==> src/rtl/ics2_lookup_pkg.sv <==
// Shared types and address-split helpers for the instruction-cache stage-2 lookup.
// No logic: defaults, FSM encoding and offset/index/tag width functions.
package ics_pkg;

  localparam int ADDR_WIDTH_DEF = 16;
  localparam int DATA_WIDTH_DEF = 16;

  typedef enum logic [1:0] {
    ST_IDLE   = 2'd0,
    ST_REQ    = 2'd1,
    ST_REFILL = 2'd2
  } ics2_state_e;

  function automatic int off_bits(input int words_per_line);
    return $clog2(words_per_line);
  endfunction

  function automatic int idx_bits(input int num_lines);
    return $clog2(num_lines);
  endfunction

  function automatic int tag_bits(input int addr_width, input int num_lines, input int words_per_line);
    return addr_width - $clog2(num_lines) - $clog2(words_per_line);
  endfunction

endpackage

==> src/rtl/ics2_lookup_if.sv <==
// Line-refill memory bus: one request beat (line base), then WORDS_PER_LINE data beats.
// Both directions valid/ready; master is the cache, slave is the memory.
interface ics2_lookup_if #(
  parameter int ADDR_WIDTH = 16,
  parameter int DATA_WIDTH = 16
) ();

  logic [ADDR_WIDTH-1:0] mem_req_addr;
  logic                  mem_req_valid;
  logic                  mem_req_ready;
  logic [DATA_WIDTH-1:0] mem_data;
  logic                  mem_data_valid;
  logic                  mem_data_ready;

  modport master (
    output mem_req_addr, mem_req_valid, mem_data_ready,
    input  mem_req_ready, mem_data, mem_data_valid
  );

  modport slave (
    input  mem_req_addr, mem_req_valid, mem_data_ready,
    output mem_req_ready, mem_data, mem_data_valid
  );

endinterface

==> src/rtl/ics2_line_store.sv <==
// Direct-mapped valid/tag/data arrays: one word write port, tag+valid set on fill, clear-all.
// Reads are combinational; writes land on the next clock edge; clear-all beats a same-cycle set.
module ics2_line_store
  import ics_pkg::*;
#(
  parameter int DATA_WIDTH     = 16,
  parameter int NUM_LINES      = 16,
  parameter int WORDS_PER_LINE = 4,
  parameter int TAG_W          = 10,
  localparam int OB            = off_bits(WORDS_PER_LINE),
  localparam int IB            = idx_bits(NUM_LINES)
) (
  input  logic                  clk,
  input  logic                  arst_n,
  input  logic                  clr_all,
  input  logic                  wr_en,
  input  logic [IB-1:0]         wr_index,
  input  logic [OB-1:0]         wr_offset,
  input  logic [DATA_WIDTH-1:0] wr_data,
  input  logic                  fill_done,
  input  logic [TAG_W-1:0]      fill_tag,
  input  logic [IB-1:0]         rd_index,
  input  logic [OB-1:0]         rd_offset,
  output logic                  rd_valid,
  output logic [TAG_W-1:0]      rd_tag,
  output logic [DATA_WIDTH-1:0] rd_data
);

  logic [NUM_LINES-1:0]  valid_q, valid_d;
  logic [TAG_W-1:0]      tag_q  [NUM_LINES];
  logic [TAG_W-1:0]      tag_d  [NUM_LINES];
  logic [DATA_WIDTH-1:0] data_q [NUM_LINES][WORDS_PER_LINE];
  logic [DATA_WIDTH-1:0] data_d [NUM_LINES][WORDS_PER_LINE];

  always_comb begin
    valid_d = valid_q;
    tag_d   = tag_q;
    data_d  = data_q;
    if (wr_en) data_d[wr_index][wr_offset] = wr_data;
    if (fill_done) begin
      tag_d[wr_index]   = fill_tag;
      valid_d[wr_index] = 1'b1;
    end
    if (clr_all) valid_d = '0;
  end

  always_ff @(posedge clk or negedge arst_n) begin
    if (!arst_n) valid_q <= '0;
    else         valid_q <= valid_d;
  end

  // Tag/data need no reset: nothing reads them until the line's valid bit is set.
  always_ff @(posedge clk) begin
    tag_q  <= tag_d;
    data_q <= data_d;
  end

  assign rd_valid = valid_q[rd_index];
  assign rd_tag   = tag_q[rd_index];
  assign rd_data  = data_q[rd_index][rd_offset];

endmodule

==> src/rtl/ics2_lookup.sv <==
// I-cache stage 2: direct-mapped lookup, 1-cycle hit latency; misses stall stage 1 until a line refill completes.
// i_halt freezes everything; refill beats accepted only in REFILL & ~i_halt. Optional ICS2_PERF_CNT_EN adds hit/miss counters.
module ics2_lookup
  import ics_pkg::*;
#(
  parameter int ADDR_WIDTH     = ADDR_WIDTH_DEF,
  parameter int DATA_WIDTH     = DATA_WIDTH_DEF,
  parameter int NUM_LINES      = 16,
  parameter int WORDS_PER_LINE = 4
) (
  input  logic                  clk,
  input  logic                  arst_n,
  input  logic                  i_halt,
  input  logic [ADDR_WIDTH-1:0] i_r_addr,
  input  logic                  i_r_addr_valid,
  input  logic                  i_invalidate,
  output logic                  o_miss_state,
  output logic [ADDR_WIDTH-1:0] o_prev_r_addr,
  output logic                  o_prev_r_addr_valid,
  output logic [DATA_WIDTH-1:0] o_instr,
  output logic [ADDR_WIDTH-1:0] o_instr_addr,
  output logic                  o_instr_valid,
  ics2_lookup_if.master         mem
`ifdef ICS2_PERF_CNT_EN
  ,
  output logic [15:0]           o_hit_count,
  output logic [15:0]           o_miss_count
`endif
);

  localparam int OB = off_bits(WORDS_PER_LINE);
  localparam int IB = idx_bits(NUM_LINES);
  localparam int TB = tag_bits(ADDR_WIDTH, NUM_LINES, WORDS_PER_LINE);

  logic [ADDR_WIDTH-1:0] addr_q, addr_d, miss_addr_q, miss_addr_d;
  logic                  vld_q, vld_d, pend_inv_q, pend_inv_d;
  logic [OB-1:0]         beat_q, beat_d;
  ics2_state_e           state_q, state_d;

  logic                  ls_valid;
  logic [TB-1:0]         ls_tag;
  logic [DATA_WIDTH-1:0] ls_data;
  logic                  is_idle, hit, miss_det, beat, last_beat, apply_inv;

  ics2_line_store #(
    .DATA_WIDTH    (DATA_WIDTH),
    .NUM_LINES     (NUM_LINES),
    .WORDS_PER_LINE(WORDS_PER_LINE),
    .TAG_W         (TB)
  ) u_store (
    .clk      (clk),
    .arst_n   (arst_n),
    .clr_all  (apply_inv),
    .wr_en    (beat),
    .wr_index (miss_addr_q[OB+IB-1:OB]),
    .wr_offset(beat_q),
    .wr_data  (mem.mem_data),
    .fill_done(last_beat),
    .fill_tag (miss_addr_q[ADDR_WIDTH-1:OB+IB]),
    .rd_index (addr_q[OB+IB-1:OB]),
    .rd_offset(addr_q[OB-1:0]),
    .rd_valid (ls_valid),
    .rd_tag   (ls_tag),
    .rd_data  (ls_data)
  );

  assign is_idle   = (state_q == ST_IDLE);
  assign hit       = vld_q & ls_valid & (ls_tag == addr_q[ADDR_WIDTH-1:OB+IB]);
  assign miss_det  = is_idle & vld_q & ~hit;
  assign beat      = (state_q == ST_REFILL) & ~i_halt & mem.mem_data_valid;
  assign last_beat = beat & (beat_q == OB'(WORDS_PER_LINE - 1));
  // Invalidates seen mid-miss or under halt are parked and applied on the first free IDLE cycle.
  assign apply_inv = is_idle & ~i_halt & (i_invalidate | pend_inv_q);

  always_comb begin
    addr_d      = addr_q;
    vld_d       = vld_q;
    miss_addr_d = miss_addr_q;
    beat_d      = beat_q;
    state_d     = state_q;
    pend_inv_d  = pend_inv_q;
    if (!i_halt) begin
      case (state_q)
        ST_IDLE: begin
          addr_d = i_r_addr;
          vld_d  = i_r_addr_valid;
          if (miss_det) begin
            vld_d       = 1'b0;
            miss_addr_d = addr_q;
            state_d     = ST_REQ;
          end
        end
        ST_REQ: if (mem.mem_req_ready) state_d = ST_REFILL;
        ST_REFILL: begin
          if (beat) beat_d = beat_q + OB'(1);
          if (last_beat) begin
            beat_d  = '0;
            state_d = ST_IDLE;
          end
        end
        default: state_d = ST_IDLE;
      endcase
    end
    if (apply_inv)         pend_inv_d = 1'b0;
    else if (i_invalidate) pend_inv_d = 1'b1;
  end

  always_ff @(posedge clk or negedge arst_n) begin
    if (!arst_n) begin
      addr_q      <= '0;
      vld_q       <= 1'b0;
      miss_addr_q <= '0;
      beat_q      <= '0;
      state_q     <= ST_IDLE;
      pend_inv_q  <= 1'b0;
    end else begin
      addr_q      <= addr_d;
      vld_q       <= vld_d;
      miss_addr_q <= miss_addr_d;
      beat_q      <= beat_d;
      state_q     <= state_d;
      pend_inv_q  <= pend_inv_d;
    end
  end

  assign o_miss_state        = miss_det | ~is_idle;
  assign o_prev_r_addr_valid = o_miss_state;
  assign o_prev_r_addr       = miss_det ? addr_q : (is_idle ? '0 : miss_addr_q);
  assign o_instr_valid       = is_idle & hit & ~i_halt;
  assign o_instr             = o_instr_valid ? ls_data : '0;
  assign o_instr_addr        = o_instr_valid ? addr_q : '0;

  assign mem.mem_req_valid  = (state_q == ST_REQ);
  assign mem.mem_req_addr   = mem.mem_req_valid ? {miss_addr_q[ADDR_WIDTH-1:OB], {OB{1'b0}}} : '0;
  assign mem.mem_data_ready = (state_q == ST_REFILL) & ~i_halt;

`ifdef ICS2_PERF_CNT_EN
  logic [15:0] hit_cnt_q, hit_cnt_d, miss_cnt_q, miss_cnt_d;

  always_comb begin
    hit_cnt_d  = hit_cnt_q;
    miss_cnt_d = miss_cnt_q;
    if (o_instr_valid && hit_cnt_q != 16'hFFFF)            hit_cnt_d  = hit_cnt_q + 16'd1;
    if (miss_det && !i_halt && miss_cnt_q != 16'hFFFF)     miss_cnt_d = miss_cnt_q + 16'd1;
  end

  always_ff @(posedge clk or negedge arst_n) begin
    if (!arst_n) begin
      hit_cnt_q  <= '0;
      miss_cnt_q <= '0;
    end else begin
      hit_cnt_q  <= hit_cnt_d;
      miss_cnt_q <= miss_cnt_d;
    end
  end

  assign o_hit_count  = hit_cnt_q;
  assign o_miss_count = miss_cnt_q;
`endif

endmodule

==> src/flat_wrapper.sv <==
// flat-port wrapper written by rule: the top's interface ports become plain ports
module ics2_lookup_flat import ics_pkg::*;
#(
  parameter int ADDR_WIDTH     = ADDR_WIDTH_DEF,
  parameter int DATA_WIDTH     = DATA_WIDTH_DEF,
  parameter int NUM_LINES      = 16,
  parameter int WORDS_PER_LINE = 4
)
  (clk, arst_n, i_halt, i_r_addr, i_r_addr_valid, i_invalidate, o_miss_state, o_prev_r_addr, o_prev_r_addr_valid, o_instr, o_instr_addr, o_instr_valid, mem_mem_req_addr, mem_mem_req_valid, mem_mem_data_ready, mem_mem_req_ready, mem_mem_data, mem_mem_data_valid);
  ics2_lookup_if #(.ADDR_WIDTH(ADDR_WIDTH), .DATA_WIDTH(DATA_WIDTH)) mem_i ();
  input  logic clk;
  input  logic arst_n;
  input  logic i_halt;
  input  logic [ADDR_WIDTH-1:0] i_r_addr;
  input  logic i_r_addr_valid;
  input  logic i_invalidate;
  output logic o_miss_state;
  output logic [ADDR_WIDTH-1:0] o_prev_r_addr;
  output logic o_prev_r_addr_valid;
  output logic [DATA_WIDTH-1:0] o_instr;
  output logic [ADDR_WIDTH-1:0] o_instr_addr;
  output logic o_instr_valid;
  output wire logic [$bits(mem_i.mem_req_addr)-1:0] mem_mem_req_addr;
  output wire logic [$bits(mem_i.mem_req_valid)-1:0] mem_mem_req_valid;
  output wire logic [$bits(mem_i.mem_data_ready)-1:0] mem_mem_data_ready;
  input wire logic [$bits(mem_i.mem_req_ready)-1:0] mem_mem_req_ready;
  input wire logic [$bits(mem_i.mem_data)-1:0] mem_mem_data;
  input wire logic [$bits(mem_i.mem_data_valid)-1:0] mem_mem_data_valid;
  assign mem_mem_req_addr = mem_i.mem_req_addr;
  assign mem_mem_req_valid = mem_i.mem_req_valid;
  assign mem_mem_data_ready = mem_i.mem_data_ready;
  assign mem_i.mem_req_ready = mem_mem_req_ready;
  assign mem_i.mem_data = mem_mem_data;
  assign mem_i.mem_data_valid = mem_mem_data_valid;
  ics2_lookup #(.ADDR_WIDTH(ADDR_WIDTH), .DATA_WIDTH(DATA_WIDTH), .NUM_LINES(NUM_LINES), .WORDS_PER_LINE(WORDS_PER_LINE)) u_core (.clk(clk), .arst_n(arst_n), .i_halt(i_halt), .i_r_addr(i_r_addr), .i_r_addr_valid(i_r_addr_valid), .i_invalidate(i_invalidate), .o_miss_state(o_miss_state), .o_prev_r_addr(o_prev_r_addr), .o_prev_r_addr_valid(o_prev_r_addr_valid), .o_instr(o_instr), .o_instr_addr(o_instr_addr), .o_instr_valid(o_instr_valid), .mem(mem_i));
endmodule
==> config.mk <==
export PLATFORM = asap7
export DESIGN_NAME = ics2_lookup_flat
export DESIGN_NICKNAME = d
export VERILOG_FILES = /design/src/rtl/ics2_lookup_pkg.sv /design/src/rtl/ics2_lookup_if.sv /design/src/rtl/ics2_line_store.sv /design/src/rtl/ics2_lookup.sv /design/src/flat_wrapper.sv
export SDC_FILE = /design/constraint.sdc
export NUM_CORES = 1
export LEC_CHECK = 0
export BUFFER_PORTS_ARGS = -buffer_cell BUFx2_ASAP7_75t_R
export CELL_PAD_IN_SITES_DETAIL_PLACEMENT = 0
export CELL_PAD_IN_SITES_GLOBAL_PLACEMENT = 2
export CORE_MARGIN = 1.5
export CORE_UTILIZATION = 38
export CORNER = BC
export CTS_CLUSTER_SIZE = 24
export DETAILED_ROUTE_END_ITERATION = 10
export GPL_ROUTABILITY_DRIVEN = 0
export HOLD_SLACK_MARGIN = 3.0
export PLACE_DENSITY = 0.85
export SYNTH_ARGS = -nofsm -noshare
export SYNTH_HDL_FRONTEND = slang
export SYNTH_SLANG_ARGS = --single-unit
==> constraint.sdc <==
# times in ps, capacitances in fF
create_clock -name clk -period 360 [get_ports clk]
set_input_delay 72 -clock clk [delete_from_list [all_inputs] [get_ports clk]]
set_output_delay 72 -clock clk [all_outputs]
set_load 3 [all_outputs]
==> flow_summary.yaml, run 1 <==
finish:
  fin_util: 0.407
  finalNonFillerCells: 7340
  layout_common_cells: "DFFHQNx1 (1,184), AO21x1 (1,046), NOR2x1 (870), NAND2x1 (693), OA211x2 (560)"
  nFillCells: 10600
  insertedDiodeCount: 0
  area_delta_synth_final_pct: 6.88
  drive_gt1_frac: 0.249
  final_common_cell: "DFFHQNx1"
  final_nets: 6893
die:
  core-area_um2: 2240
  rows: 175
  start_util: 0.381
  dieArea_um2: 2540
  io_pins: 108
  die_h_um: 50.4
  die_w_um: 50.4
route:
  wirelength_mm: 22.2
  wl_per_cell_um: 3.02
  drt-initial-drc-count: 1434
  dr_wl_m4_mm: 2.05
  antenna_left: 0
  drc: 0
  wl_m2_mm: 9.16
  avgViaCountPerCell: 8.13
  via_count: 59700
  m3_length_mm: 10.6
  first_pass_iters: 4
setup_path:
  critPathKind: "reg2out"
  critPathRequiredTime_ps: 288
  critPathLaunchType: "flop"
  cp.arrival_ps: 412
  critPathMaxFanout: 104
  endpoint_kind: "primary output"
  worst_r2r_path_depth: 13
flow_run:
  drv_cap: 0
pwr:
  peakVddDrop_mv: 8.26
  power_density_nw_per_um2: 26000
  p_leak_nw: 627
global_route:
  first_global_vias: 50700
  grt_max_degree: 105
  grt_pass1_wl_mm: 31.7
  grt_overflow_total: 0
  grt.total_usage: 0.100
timing:
  rsz0062_at_grt: "true"
  setup_ws_ps: -124
  setup_viol: 68
  max_slew_margin: 0.0745
  whs_ps: 18.4
  hold_violations: 0
  tightest_slew_ps: 296
  skew_ps: 11.0
  finalMaxSlewViolations: 0
  period_minus_slack_ps: 484
  post-route-period-util: 1.35
  fin_tns_setup_ps: -6091
  fmax_ghz: 2.07
placed_design:
  place_ws_ps: -56.0
  io_buffer_count: 105
  hpwl_mm: 14.5
  dp_cells: 7161
yosys:
  synthDistinctLibCells: 37
  yosys_warnings: 1
  synth_flop_cell: "DFFHQNx1"
  ys_async_sr_fraction: 0.0436
  syn_area_um2: 853
  avgSynthCellArea_um2: 0.124
  syn_inst: 6884
  yosysSeqAreaShare: 0.429
  ys_seq_elements: 1238
run_status:
  outcome: "finished with violations"
  violations: "setup timing"
hold_path:
  hold_depth: 2
  hold_path_class: "in2reg"
cts:
  cts_buffer_depth: 3
  clkTransAtPathRegs_ps: 13
  numCtsBuffers: 68
  clock_sinks: 1238
  cts_tree: "done"
  insertion_delay_ps: 80
  cts_root_buffer: "BUFx16f"
  htreeDepth: 3
[cells by family (layout without fill, tap and decap cells)]
family,Yosys count,count (layout),share of synthesized area
buffers and inverters,1216,1179,0.0856
AOI/OAI and AO/OA,1955,1955,0.230
other,2,56,0.000103
DFF,1238,1238,0.429
xor gates and xnor gates,10,10,0.00190
and+or+nand+nor,2463,2464,0.253
[Yosys cell counts (11+ instances only)]
master          n  area, um^2
AO22x1         15        1.97
AO21x1       1046        91.5
NOR2x1        870        76.1
BUFx3          14        1.22
OR2x2          31        2.71
OR3x1         307        26.9
AOI21x1       157        18.3
INVx1         561        24.5
AND3x1        197        17.2
AND4x1         11        1.12
OA21x2        142        14.5
DFFHQNx1     1184         345
OA211x2       560        65.3
OR4x1          14        1.43
BUFx2         631        46.0
AND2x2        330        28.9
OAI22x1        13        1.90
NAND2x1       697        61.0
DFFASRHQNx1    54        20.5
[routing by layer]
metal | share of wire | vias to the layer above | GRT usage
M7 | 0 | - | 0
M6 | 0 | 0 | 0
M5 | 0.016 | 0 | 0.0117
M4 | 0.092 | 223 | 0.0222
M3 | 0.48 | 3172 | 0.204
M2 | 0.41 | 33700 | 0.249
M1 | - | 22500 | -
[timing repair]
item	CTS	global route
endpoints found under the hold margin	18	0
setup buffers	11	8
pin swaps	17	30
hold buffers	29	0
cloned	6	9
setup endpoints to repair	68	68
resized for setup	104	32
[worst max-delay path, cell delays in order, from the launching register on]
cell         delay (ps)
DFFASRHQNx1          42
BUFx6f               18
BUFx8                25
OA211x2              73
AO21x1               17
OA21x2               16
AO32x1               26
OA21x2               25
NOR2x1               10
BUFx3                16
[final cells by class]
cell class / count / area (um^2) / area share
clock buffer: 107 / 35.8 / 0.0393
clock inverter: 11 / 1.36 / 0.00149
inverter: 563 / 24.8 / 0.0272
multi-input combinational: 4429 / 415 / 0.455
sequential: 1238 / 366 / 0.401
tap: 438 / 12.8 / 0.0140
tie: 56 / 2.45 / 0.00269
timing repair buffer: 497 / 53.5 / 0.0587
timing repair inverter: 1 / 0.0875 / 0.0000959
[sequential cells by signal, indices dropped and copies added, names as in the netlist]
signal                  count
u_core.addr_q              16
u_core.beat_q               2
u_core.miss_addr_q         16
u_core.pend_inv_q           1
u_core.state_q              2
u_core.u_store.data_q    1024
u_core.u_store.tag_q      160
u_core.u_store.valid_q     16
u_core.vld_q                1
[metrics by stage]
stage,instance area [um^2],total power (W)
after global routing,912,0.0243
final,912,0.0237
after floorplan,858,0.0172
after detailed placement,865,0.0187
after CTS,909,0.0236
after global placement,865,0.0186
[path summary, 6_finish.rpt]
| path | from | slack (ps) | to |
|---|---|---|---|
| max | u_core.addr_q[4] | -124 | o_instr[2] |
| max in group asynchronous | arst_n | 280 | u_core.addr_q[6] |
| min reg2reg | u_core.u_store.tag_q[156] | 36 | u_core.u_store.tag_q[156] |
| max reg2reg | u_core.addr_q[2] | -10 | u_core.miss_addr_q[2] |
| min in group asynchronous | arst_n | 35 | u_core.u_store.valid_q[6] |
| min | i_r_addr[3] | 18 | u_core.addr_q[3] |
[report_power, final]
| part | switching, W | internal (W) |
|---|---|---|
| registers | 0.00115 | 0.00776 |
| clock network | 0.00192 | 0.00295 |
| logic | 0.00484 | 0.00511 |
| total | 0.00791 | 0.0158 |
No activity file was read; power rests on OpenSTA's default activity.
==> run 2: changes to the inputs <==
- REMOVE_ABC_BUFFERS: unset -> 1
==> flow_summary.yaml, run 2 (synthesized netlist as in run 1, its figures left out) <==
route:
  drt-initial-drc-count: 1442
  antenna_left: 0
  avgViaCountPerCell: 8.16
  wl_per_cell_um: 3.07
  first_pass_iters: 4
  wirelength_mm: 22.5
  drc: 0
  via_count: 59900
finish:
  regMostFlops: "u_core.u_store.data_q"
  final_common_cell: "DFFHQNx1"
  insertedDiodeCount: 0
  layout_common_cells: "DFFHQNx1 (1,184), AO21x1 (1,046), NOR2x1 (863), NAND2x1 (681), OA211x2 (560)"
  top_regs: "u_core.u_store.data_q x1024, u_core.u_store.tag_q x160"
  finalNonFillerCells: 7339
  final_nets: 6895
  drive_gt1_frac: 0.251
  fin_util: 0.407
  largest_reg_flops: 1024
  area_delta_synth_final_pct: 6.76
  nFillCells: 10700
pwr:
  peakVddDrop_mv: 10.9
  combPwrFrac: 0.424
  seqPwrFrac: 0.385
  p_clk_frac: 0.191
  internal_power_w: 0.0155
  p_leak_nw: 628
  power_density_nw_per_um2: 25600
  p_switching_w: 0.00784
  swShare: 0.336
global_route:
  first_global_vias: 50700
  grt_overflow_total: 0
  grt.total_usage: 0.102
  grt_max_degree: 100
  grt_pass1_wl_mm: 32.1
timing:
  setup_ws_ps: -156
  hold_violations: 0
  fmax_ghz: 1.94
  period_minus_slack_ps: 516
  whs_ps: 15.9
  finalMaxSlewViolations: 0
  rsz0062_at_grt: "true"
  fin_tns_setup_ps: -7227
  post-route-period-util: 1.43
  skew_ps: 9.83
  setup_viol: 68
  max_slew_margin: 0.302
  tightest_slew_ps: 223
die:
  dieArea_um2: 2540
  rows: 175
  core-area_um2: 2240
  die_w_um: 50.4
  die_h_um: 50.4
  io_pins: 108
  start_util: 0.381
setup_path:
  cpPeakStageDelay_ps: 56
  path_cells: "BUFx6f, BUFx12f, BUFx6f, BUFx12f, OA211x2, OR3x1, AND3x1, OR3x1, AND3x2, OA211x2, BUFx6f"
  critPathMaxFanout: 73
  endpoint_kind: "primary output"
  cp.arrival_ps: 444
  cp_common_cell: "BUFx6f"
  critPathKind: "reg2out"
  worst_path_max_delay_cell: "OA211x2"
  critPathRequiredTime_ps: 288
  critPathLaunchType: "flop"
cts:
  cts_tree: "done"
  htreeDepth: 2
  insertion_delay_ps: 81
  cts_buffer_depth: 3
  clock_sinks: 1238
  cts_root_buffer: "BUFx16f"
  numCtsBuffers: 61
  clkTransAtPathRegs_ps: 14
placed_design:
  hpwl_mm: 14.7
  dp_cells: 7190
  io_buffer_count: 105
  place_ws_ps: -53.6
hold_path:
  hold_path_class: "in2reg"
flow_run:
  drv_cap: 0
run_status:
  outcome: "finished with violations"
  violations: "setup timing"
==> run 2: what timing repair did <==
action                                  4_1_cts  5_1_grt
setup buffers                                 7        8
gates cloned                                  4        2
endpoints found under the hold margin        19        0
endpoints found under the setup margin       68       69
hold buffers                                 20        0
pin swaps                                    12       22
resized for setup                            80       77
==> run 2: area by class of cell <==
type	instances	area [um^2]	share of cell area
repair buffers	508	56.5	0.0620
clock inverters	12	1.22	0.00134
flip-flops and latches	1238	366	0.402
well taps	438	12.8	0.0140
multi-input cells	4428	416	0.457
tie cells	56	2.45	0.00269
inverters	563	24.8	0.0272
clock buffers	96	31.4	0.0345
==> run 2: worst paths after layout <==
path,start,endpoint,slack (ps),cells after the start
min,i_r_addr[0],u_core.addr_q[0],16,3
max,u_core.addr_q[3],o_instr[1],-156,11
max in group asynchronous,arst_n,u_core.beat_q[0],277,1
min reg2reg,u_core.u_store.tag_q[26],u_core.u_store.tag_q[26],36,1
min in group asynchronous,arst_n,u_core.addr_q[7],32,1
max reg2reg,u_core.addr_q[3],u_core.miss_addr_q[14],-22,16
==> run 2: metrics by stage <==
stage / area, um^2 / power, W
5_1_grt: 911 / 0.0239
3_5_place_dp: 868 / 0.0187
6_report: 911 / 0.0233
4_1_cts: 906 / 0.0232
3_3_place_gp: 868 / 0.0187
2_1_floorplan: 807 / 0.0154
==> run 2: power by group through the flow <==
stage | sequential (W) | combinational [W] | clock (W)
after CTS | 0.00898 | 0.00972 | 0.00449
after global routing | 0.00905 | 0.0102 | 0.00463
after detailed placement | 0.00917 | 0.00953 | 0
final | 0.00899 | 0.00988 | 0.00446
after floorplan | 0.00932 | 0.00611 | 0
after global placement | 0.00916 | 0.00951 | 0
==> run 2: metal layers <==
metal,GRT usage,routed length [um],up-vias
M7,0,0,-
M6,0,0,0
M5,0.0113,328,0
M4,0.0168,2010,199
M3,0.208,10900,3176
M2,0.257,9340,34000
M1,-,-,22500
==> run 2: worst max-delay path, delay by kind of cell, from the launching register on <==
family	cells	cell delay, ps
simple gates	4	76
compound gates	2	80
buf+inv	5	84
flops	1	47
==> run 3: changes to the inputs <==
- BUFFER_PORTS_ARGS: -buffer_cell BUFx2_ASAP7_75t_R -> -buffer_cell BUFx4_ASAP7_75t_R
- SYNTH_HIERARCHICAL: unset -> 1
- SYNTH_MINIMUM_KEEP_SIZE: unset -> 0
==> flow_summary.yaml, run 3 <==
finish:
  largest_reg_flops: 1024
  layout_common_cells: "AO21x1 (1,206), DFFHQNx1 (1,184), NOR2x1 (1,087), NAND2x1 (733), INVx1 (474)"
  final_common_cell: "AO21x1"
  top_regs: "u_core/u_store/data_q x1024, u_core/u_store/tag_q x160"
  regMostFlops: "u_core/u_store/data_q"
  insertedDiodeCount: 0
  fin_util: 0.415
  drive_gt1_frac: 0.220
  final_nets: 6651
  area_delta_synth_final_pct: 8.46
  stdcell_area_um2: 899
yosys:
  synth_flop_cell: "DFFHQNx1"
  synth_most_common_cell: "AO21x1"
  avgSynthCellArea_um2: 0.127
  syn_area_um2: 829
  yosys_warnings: 34
  ys_seq_elements: 1238
  synth.largest_area_cell: "DFFHQNx1"
  netlist_top_cells_count: "AO21x1 (1,206), DFFHQNx1 (1,184), NOR2x1 (1,088)"
  syn_inst: 6543
  ys_async_sr_fraction: 0.0436
  synthDistinctLibCells: 43
  yosysSeqAreaShare: 0.441
  yosys.area.top_type_share: 0.416
  synthTopCellsByArea: "DFFHQNx1 (42%), AO21x1 (13%), NOR2x1 (11%), NAND2x1 (7.7%), OA211x2 (6.1%)"
timing:
  fmax_ghz: 1.95
  setup_viol: 68
  finalMaxSlewViolations: 0
  tightest_slew_ps: 229
  rsz0062_at_grt: "true"
  skew_ps: 8.51
  max_slew_margin: 0.284
  hold_violations: 0
  fin_tns_setup_ps: -8016
  period_minus_slack_ps: 513
  setup_ws_ps: -153
  post-route-period-util: 1.42
placed_design:
  placed_area_um2: 854
  io_buffer_count: 105
  hpwl_mm: 14.2
route:
  dr_wl_m4_mm: 1.75
  wirelength_mm: 21.5
  m3_length_mm: 10.3
  wl_m2_mm: 8.92
  drc: 0
  antenna_left: 0
  avgViaCountPerCell: 8.07
  drt-initial-drc-count: 1602
  first_pass_iters: 6
  via_count: 57300
  wl_per_cell_um: 3.02
cts:
  cts_root_buffer: "BUFx16f"
  insertion_delay_ps: 78
  htreeDepth: 3
  clock_sinks: 1238
  cts_buffer_depth: 3
  cts_tree: "done"
  clkTransAtPathRegs_ps: 15
  numCtsBuffers: 68
global_route:
  grt_pass1_wl_mm: 30.7
  grt.total_usage: 0.0999
  first_global_vias: 48900
  grt_max_degree: 69
  grt_overflow_total: 0
pwr:
  p_clk_frac: 0.187
  power_density_nw_per_um2: 29400
  p_leak_nw: 586
  p_switching_w: 0.00886
  peakVddDrop_mv: 8.59
  seqPwrFrac: 0.396
  combPwrFrac: 0.417
  p_total_w: 0.0264
  swShare: 0.336
  internal_power_w: 0.0175
setup_path:
  ff2ff_setup_slack_ps: -43
  r2r_start: "u_core/addr_q[2]"
  critPathRequiredTime_ps: 288
  endpoint: "o_instr[7]"
  worst_r2r_path_depth: 19
  endpoint_kind: "primary output"
  cp.arrival_ps: 441
  critPathLaunchType: "flop"
  critPathKind: "reg2out"
  critPathMaxFanout: 24
  crit_start: "u_core/addr_q[2]"
  r2r-end: "u_core/miss_addr_q[15]"
die:
  die_h_um: 49.7
  die_w_um: 49.7
  io_pins: 108
  core-area_um2: 2170
  start_util: 0.383
  dieArea_um2: 2470
  rows: 172
run_status:
  violations: "setup timing"
  outcome: "finished with violations"
flow_run:
  drv_cap: 0
hold_path:
  hold_path_class: "in2async"
-- run 3: changes by cell type in the layout (fill, tap and decap cells not counted), moves of 117 or more --
cell | previous run | this run
OR3x1 | 307 | 34
AOI21x1 | 157 | 40
AND2x2 | 328 | 69
NOR2x1 | 863 | 1087
AO21x1 | 1046 | 1206
OA211x2 | 560 | 435
-- run 3: cells by family (layout without fill, tap and decap cells) --
family | Yosys count | count (layout) | share of synthesized area
flops | 1238 | 1238 | 0.441
compound gates | 1930 | 1930 | 0.232
xor+xnor | 7 | 7 | 0.00135
other cells | 3 | 56 | 0.000158
simple gates | 2260 | 2261 | 0.243
buf+inv | 1105 | 1174 | 0.0828
-- run 3: worst min path at each step --
stage                                        endpoint  slack (ps)  depth (start not counted)
after detailed placement    u_core/u_store/valid_q[0]          40                          1
final                               u_core/state_q[1]          17                          2
after CTS                 u_core/u_store/data_q[1011]           5                          2
after floorplan             u_core/u_store/valid_q[5]          38                          1
after global routing                u_core/addr_q[13]          10                          2
after global placement      u_core/u_store/valid_q[4]          40                          1
-- run 3: repair_timing --
item | 4_1_cts | 5_1_grt
resized for setup | 60 | 51
gates cloned | 10 | 1
endpoints found under the hold margin | 25 | 0
hold buffers | 13 | 0
endpoints found under the setup margin | 68 | 69
setup buffers | 4 | 3
pin swaps | 8 | 17
-- run 3: area by class of cell --
cell class / instances / area, um^2
flip-flops and latches: 1238 / 366
inverters: 479 / 21.1
repair buffers: 570 / 62.7
well taps: 431 / 12.6
fillers: 10200 / 1270
tie cells: 56 / 2.45
clock inverters: 19 / 4.21
multi-input cells: 4198 / 396
clock buffers: 105 / 34.9
repair inverters: 1 / 0.0583
-- run 3: power by group through the flow --
stage	clock [W]	sequential [W]	combinational [W]
5_1_grt	0.00511	0.0106	0.0114
3_5_place_dp	0	0.0106	0.0108
6_report	0.00493	0.0105	0.0110
3_3_place_gp	0	0.0106	0.0108
2_1_floorplan	0	0.0105	0.00768
4_1_cts	0.00496	0.0105	0.0109
-- run 3: metal layers --
| metal | up-vias | global-route usage | share of wire |
|---|---|---|---|
| M7 | - | 0 | 0 |
| M6 | 0 | 0 | 0 |
| M5 | 0 | 0.0154 | 0.021 |
| M4 | 210 | 0.0203 | 0.081 |
| M3 | 2867 | 0.204 | 0.48 |
| M2 | 32400 | 0.246 | 0.42 |
| M1 | 21800 | - | - |
-- run 3: per-stage QoR --
step	instances	hold slack [ps]	setup slack, ps
after CTS	7093	4.61	-159
after detailed placement	6942	40.2	-72.5
final	7097	17.2	-153
after global routing	7097	10.3	-165
after global placement	6942	40.0	-72.7
after floorplan	5970	38.1	-5661
-- run 3: worst max-delay path: stages (launching register included) --
cell	delay [ps]
DFFASRHQNx1	55
INVx3	25
BUFx12f	19
BUFx6f	16
BUFx3	41
NAND2x1	9
OA211x2	28
OR5x1	35
AO33x2	37
AO21x1	23
AND3x4	23
BUFx6f	14
